===== src/rtl/debug_frame_serializer.sv =====
// debug_frame_serializer
//   Captures a snapshot of NUM_WORDS 32-bit pipeline words on a start request
//   and streams it into the UART TX FIFO as a framed byte sequence:
//   header, word count, payload (word 0 first, each word little-endian), and
//   an 8-bit checksum (mod-256 sum of count and payload bytes).
//
// Ports
//   clock             in   system clock, rising edge
//   reset             in   synchronous, active-high reset
//   start             in   capture snapshot and send one frame (ignored unless idle)
//   snapshot          in   NUM_WORDS*32 packed words, word k at [32k+31:32k]
//   fifoFull          in   TX FIFO cannot accept a byte this cycle
//   dataToUartOutFifo out  byte presented to the FIFO (registered, held while stalled)
//   writeFifoFlag     out  write strobe (combinational: emitting state and not full)
//   busy              out  frame in progress (registered)
//   done              out  one-cycle pulse after the checksum byte is written
module debug_frame_serializer #(
    parameter int unsigned NUM_WORDS   = 16,
    parameter logic [7:0]  HEADER_BYTE = 8'hA5
) (
    input  logic                    clock,
    input  logic                    reset,
    input  logic                    start,
    input  logic [NUM_WORDS*32-1:0] snapshot,
    input  logic                    fifoFull,
    output logic [7:0]              dataToUartOutFifo,
    output logic                    writeFifoFlag,
    output logic                    busy,
    output logic                    done
);

    localparam int unsigned SNAP_W    = NUM_WORDS * 32;
    localparam int unsigned NUM_BYTES = NUM_WORDS * 4;
    localparam int unsigned WIDX_W    = 8;
    localparam int unsigned BIDX_W    = 2;
    localparam int unsigned PIDX_W    = WIDX_W + BIDX_W;

    localparam logic [7:0]        COUNT_BYTE = 8'(NUM_WORDS);
    localparam logic [WIDX_W-1:0] LAST_WORD  = WIDX_W'(NUM_WORDS - 1);
    localparam logic [BIDX_W-1:0] LAST_BYTE  = BIDX_W'(3);

    typedef enum logic [2:0] {
        ST_IDLE,
        ST_HDR,
        ST_CNT,
        ST_PAY,
        ST_CHK,
        ST_DONE
    } state_e;

    state_e              state_q, state_d;
    logic [SNAP_W-1:0]   snap_q, snap_d;
    logic [WIDX_W-1:0]   word_q, word_d;
    logic [BIDX_W-1:0]   byte_q, byte_d;
    logic [7:0]          chk_q, chk_d;
    logic [7:0]          data_q, data_d;
    logic                busy_q, busy_d;
    logic                done_q, done_d;

    logic                emit;
    logic                accept;
    logic [7:0]          pay_byte;

    // A byte transfers whenever an emitting state meets a non-full FIFO
    assign emit   = (state_q == ST_HDR) || (state_q == ST_CNT) ||
                    (state_q == ST_PAY) || (state_q == ST_CHK);
    assign accept = emit && !fifoFull;

    // State and datapath registers
    always_ff @(posedge clock) begin
        if (reset) begin
            state_q <= ST_IDLE;
            snap_q  <= '0;
            word_q  <= '0;
            byte_q  <= '0;
            chk_q   <= '0;
            data_q  <= '0;
            busy_q  <= 1'b0;
            done_q  <= 1'b0;
        end else begin
            state_q <= state_d;
            snap_q  <= snap_d;
            word_q  <= word_d;
            byte_q  <= byte_d;
            chk_q   <= chk_d;
            data_q  <= data_d;
            busy_q  <= busy_d;
            done_q  <= done_d;
        end
    end

    // Next-state logic; emitting states advance only on an accepted write
    always_comb begin
        state_d = state_q;
        case (state_q)
            ST_IDLE: if (start)  state_d = ST_HDR;
            ST_HDR:  if (accept) state_d = ST_CNT;
            ST_CNT:  if (accept) state_d = ST_PAY;
            ST_PAY:  if (accept && (word_q == LAST_WORD) && (byte_q == LAST_BYTE))
                         state_d = ST_CHK;
            ST_CHK:  if (accept) state_d = ST_DONE;
            ST_DONE: state_d = ST_IDLE;
            default: state_d = ST_IDLE;
        endcase
    end

    // Datapath and output logic; the output byte is precomputed for the
    // state being entered so it is valid on the first strobe cycle
    always_comb begin
        snap_d        = snap_q;
        word_d        = word_q;
        byte_d        = byte_q;
        chk_d         = chk_q;
        writeFifoFlag = accept;

        if ((state_q == ST_IDLE) && start) begin
            snap_d = snapshot;
            word_d = '0;
            byte_d = '0;
            chk_d  = '0;
        end

        if (accept && (state_q == ST_CNT)) begin
            chk_d = chk_q + COUNT_BYTE;
        end

        // data_q holds the payload byte being written, so it feeds the sum
        if (accept && (state_q == ST_PAY)) begin
            chk_d  = chk_q + data_q;
            byte_d = byte_q + BIDX_W'(1);
            if (byte_q == LAST_BYTE) begin
                word_d = word_q + WIDX_W'(1);
            end
        end

        // Payload byte at the next index; {word,byte} is the flat byte number
        pay_byte = '0;
        for (int unsigned k = 0; k < NUM_BYTES; k++) begin
            if ({word_d, byte_d} == PIDX_W'(k)) begin
                pay_byte = snap_q[k*8 +: 8];
            end
        end

        case (state_d)
            ST_HDR:  data_d = HEADER_BYTE;
            ST_CNT:  data_d = COUNT_BYTE;
            ST_PAY:  data_d = pay_byte;
            ST_CHK:  data_d = chk_d;
            default: data_d = 8'h00;
        endcase

        busy_d = (state_d == ST_HDR) || (state_d == ST_CNT) ||
                 (state_d == ST_PAY) || (state_d == ST_CHK);
        done_d = (state_d == ST_DONE);
    end

    assign dataToUartOutFifo = data_q;
    assign busy              = busy_q;
    assign done              = done_q;

endmodule


===== config.mk =====
export PLATFORM = asap7
export DESIGN_NAME = debug_frame_serializer
export DESIGN_NICKNAME = d
export VERILOG_FILES = /design/src/rtl/debug_frame_serializer.sv
export SDC_FILE = /design/constraint.sdc
export NUM_CORES = 2
export LEC_CHECK = 0
export ABC_AREA = 1
export BUFFER_PORTS_ARGS = -buffer_cell BUFx2_ASAP7_75t_R
export CORE_UTILIZATION = 55
export CORNER = TC
export DETAILED_ROUTE_END_ITERATION = 12
export PLACE_DENSITY = 0.89
export SLEW_MARGIN = 15
export SYNTH_ARGS = -nofsm -noshare
export SYNTH_HDL_FRONTEND = slang
export SYNTH_SLANG_ARGS = --single-unit

===== constraint.sdc =====
# times in ps, capacitances in fF
create_clock -name clock -period 710 [get_ports clock]
set_clock_uncertainty 10 [all_clocks]
set_input_delay 106.5 -clock clock [delete_from_list [all_inputs] [get_ports clock]]
set_output_delay 106.5 -clock clock [all_outputs]
set_load 3 [all_outputs]

==> run summary <==
The flow ran to the end, but the final reports show violations. The checks that failed: slew limit. The biggest area contributor in the post-synthesis netlist is DFFHQNx1_ASAP7_75t_R. The minimum period implied by the final worst setup slack came out at 632.1 ps. In this run the worst setup path begins at state_q[2]$_SDFF_PP0_. Relative to the synthesized area, the layout overhead comes to 12.61%. Setup repair after global routing left no endpoint under its margin. Counting cells, the worst reg-to-reg path comes to 18. In this run the clock root is driven by a BUFx8_ASAP7_75t_R.

The worst setup path is launched from a register. In the layout the commonest cells are OA21x2_ASAP7_75t_R, DFFHQNx1_ASAP7_75t_R, BUFx2_ASAP7_75t_R. The total setup violations reported at the end of the flow came out at 0. Ranked by total cell area, the synthesized netlist is headed by DFFHQNx1_ASAP7_75t_R, OA21x2_ASAP7_75t_R, INVx1_ASAP7_75t_R. The slew at the pin closest to its max-slew limit came out at 743.6 ps. In the final layout, the share of cells above drive strength 1 is 47.72%. The worst hold path begins at snapshot[369]. The quantity of hold-fixing buffers added after cts came out at 0.

After clock tree synthesis, the clock-pin slew on the worst setup and hold paths is 20 ps. The reported net switching power is 614.2 uW. For this run, design rule violations remaining after detail routing come to 0. The clock sink count is 543. The number of hold violations in the final report is 0.

The routability congestion estimate from global placement is 0.6472. The site row count is 97. The library cell used most frequently in the layout, excluding fill and tap cells, is OA21x2_ASAP7_75t_R. The detail route stage leaves a number of antenna-violating nets equal to 0. STA puts the critical path data required time at 789 ps. The achievable clock frequency is 1582 MHz. For this run, the number of standard cells in the final layout without fillers is 3,665.

Counting flops and latches in the post-synthesis netlist gives 543. The total standard cell area after synthesis came out at 384.4 um2. The prevailing post-synth register cell is DFFHQNx1_ASAP7_75t_R. Entering global routing, the biggest net connects 235 pins. The final wirelength came out at 11.13 mm.

The launch point of the worst reg-to-reg path is state_q[2]$_SDFF_PP0_. The maximum buffer depth of the clock tree came out at 3. The initial utilization of the core area, before any placement, comes to 55.59%. The estimated wirelength of the detail-placed design is 8.500 mm.

The die outline area is 808.7 um2. The number of global-route vias before repair came to 26,584. The count of synthesis-stage warnings from yosys came out at 1. The power per cell area is 5267 nW/um2.

The horizontal die dimension came out at 28.44 um. The number of cells after detailed placement is 3,610. Registers are responsible for 48.2% of the overall power. The worst hold margin came out at 9.682 ps. The vertical die dimension is 28.44 um. Of all flip-flops after synthesis, the portion carrying an async set or reset was 0%. The total nets after synthesis came out at 3,526. The first-pass GRT wire length is 15.75 mm. The number of DRC markers in iteration 0 came out at 996. The utilization after layout came out at 62.60%. For this run the aggregate overflow at the end of global routing stands at 0.

The reported leakage power is 0.3932 uW. The sum of negative setup slack came out at 0 ps. The later-pin clock latency in the skew report is 107 ps. The number of cells traversed by the worst hold path is 2. The proportion of synthesized chip area in sequential cells is 41.19%. The floorplan core area is 691.6 um2. The worst setup path is of the reg -> reg kind. The average wire per cell in the routed design came out at 3.035 um. The setup fix buffers added after clock tree synthesis is 0. The overall routing resource usage is 15.85%. For the worst setup path, the data arrival time is 711 ps.

The count of filler cells inserted in the layout came out at 3,406. The count of maximum capacitance violations came out at 0. The per-instance average area after synthesis is 0.1280 um2. Port buffering added 526 buffers. The number of instances resized during post-cts repair is 0. In this run the number of H-tree levels came out at 1. Net switching is 26.94% of the power. The post-synthesis cell count came out at 3,004. The number of antenna diodes in the final layout is 0. In this run the worst hold path is classified as in -> reg. The per-cell via count in the routed design is 8.262.

The headroom to the max-slew limit is -132.4%. The net count reported at finish came out at 3,921. The share of total power dissipated in the clock network is 30.5%. The share of the synthesized area in the top cell type came out at 41.19%. Across all layers, the routed design uses 30,281 vias. The critical-path maximum fanout is 12. The setup slack of the worst register-to-register path is 78 ps. The count of unique library cells instantiated by Yosys is 44. The internal portion of the total power is 1666 uW. The share of power burned in combinational logic came out at 21.3%. The worst setup path is captured at a register. The number of search-and-repair iterations in the first detailed-routing pass is 4. The worst-case vdd ir drop came out at 3.215 mV. The worst hold path terminates at snap_q[369]$_SDFFE_PP0P_. The top-level I/O count is 527.

The total CTS buffers came out at 29. The period utilization is 89.03%. The count of final max-slew check failures is 224. The destination of the worst register-to-register timing path is dataToUartOutFifo[3]$_SDFF_PP0_. The clock tree from TritonCTS is built.
[worst max path at each step]
stage                     cells past startpoint  slack [ps]                              end
after global placement                       18          65  dataToUartOutFifo[3]$_SDFF_PP0_
after global routing                         18          56  dataToUartOutFifo[3]$_SDFF_PP0_
final                                        18          78  dataToUartOutFifo[3]$_SDFF_PP0_
after detailed placement                     18          56  dataToUartOutFifo[3]$_SDFF_PP0_
after floorplan                              20         176  dataToUartOutFifo[3]$_SDFF_PP0_
after CTS                                    18          88  dataToUartOutFifo[3]$_SDFF_PP0_
[cell families (layout without fill, tap and decap cells)]
kind of cell | count (synthesis) | count (layout) | synth area share, %
compound gates | 1200 | 1200 | 34.19
buf+inv | 670 | 1088 | 9.212
simple gates | 581 | 581 | 14.92
flops | 543 | 543 | 41.19
fa+ha+maj | 6 | 6 | 0.3186
xor+xnor | 4 | 4 | 0.1669
[area by class of cell]
cell class	count	area, um2	share of cell area [%]
Multi-Input combinational cell	1791	190.7	44.05
Inverter	482	21.45	4.954
Timing Repair Buffer	552	41.96	9.693
Sequential cell	543	158.3	36.58
Clock buffer	47	12.25	2.829
Clock inverter	7	1.152	0.2661
Tap cell	243	7.086	1.637
[flip-flops by register name, indices dropped and copies added, names as in the netlist]
register           count
snap_q               512
dataToUartOutFifo      8
state_q                3
byte_q                 2
busy                   1
chk_q                  8
done                   1
word_q                 8
[synth_stat cells (14+ instances only)]
library cell            n
AND2x2_ASAP7_75t_R     47
AND3x1_ASAP7_75t_R     29
AO21x1_ASAP7_75t_R     44
AO221x1_ASAP7_75t_R    19
AO22x1_ASAP7_75t_R     21
AO32x1_ASAP7_75t_R     53
AOI21x1_ASAP7_75t_R    42
AOI221x1_ASAP7_75t_R   14
AOI22x1_ASAP7_75t_R    35
BUFx2_ASAP7_75t_R     181
DFFHQNx1_ASAP7_75t_R  543
INVx1_ASAP7_75t_R     463
INVx2_ASAP7_75t_R      17
NAND2x1_ASAP7_75t_R   229
NAND2x2_ASAP7_75t_R    14
NAND3x1_ASAP7_75t_R    24
NOR2x1_ASAP7_75t_R    144
NOR3x1_ASAP7_75t_R     19
OA211x2_ASAP7_75t_R   142
OA21x2_ASAP7_75t_R    768
OAI21x1_ASAP7_75t_R    37
OR3x1_ASAP7_75t_R      18
[power groups by stage]
stage               logic, uW  clock network, uW  registers (uW)
floorplan                 380                  0            1120
global placement          466                  0            1130
detailed placement        468                  0            1130
CTS                       471                693            1100
global route              497                718            1100
finish                    485                696            1100
[metrics by stage]
step	worst slack, ps	area (um2)	power, uW
floorplan	176.3	384.4	1502
global placement	65.07	419.1	1595
detailed placement	55.88	419.1	1598
CTS	87.59	432.5	2264
global route	56.11	432.9	2316
finish	77.91	432.9	2280
[worst max-delay path, cell delays in order (launching register included)]
cell and delay (ps):
DFFHQNx1_ASAP7_75t_R 76, INVx4_ASAP7_75t_R 26, NOR3x2_ASAP7_75t_R 30, NAND3x2_ASAP7_75t_R 44, NOR3x1_ASAP7_75t_R 23, NOR2x1_ASAP7_75t_R 31
INVx1_ASAP7_75t_R 18, OR3x1_ASAP7_75t_R 78, NOR2x1_ASAP7_75t_R 58, INVx1_ASAP7_75t_R 42, OAI22x1_ASAP7_75t_R 25, NOR3x1_ASAP7_75t_R 26
NAND3x1_ASAP7_75t_R 30, OAI21x1_ASAP7_75t_R 18, NAND3x1_ASAP7_75t_R 19, AOI21x1_ASAP7_75t_R 15, AOI21x1_ASAP7_75t_R 15, OAI21x1_ASAP7_75t_R 11
AOI21x1_ASAP7_75t_R 15
[metal layers]
metal  track usage (%)  vias up  routed length, um
M1                   -    10913                  -
M2               35.95    16020               3528
M3               30.62     2857               5085
M4               6.451      479               1872
M5               4.931       10                634
M6                   0        2                  4
M7                   0        -                  0
No activity file was read; power rests on OpenSTA's default activity.
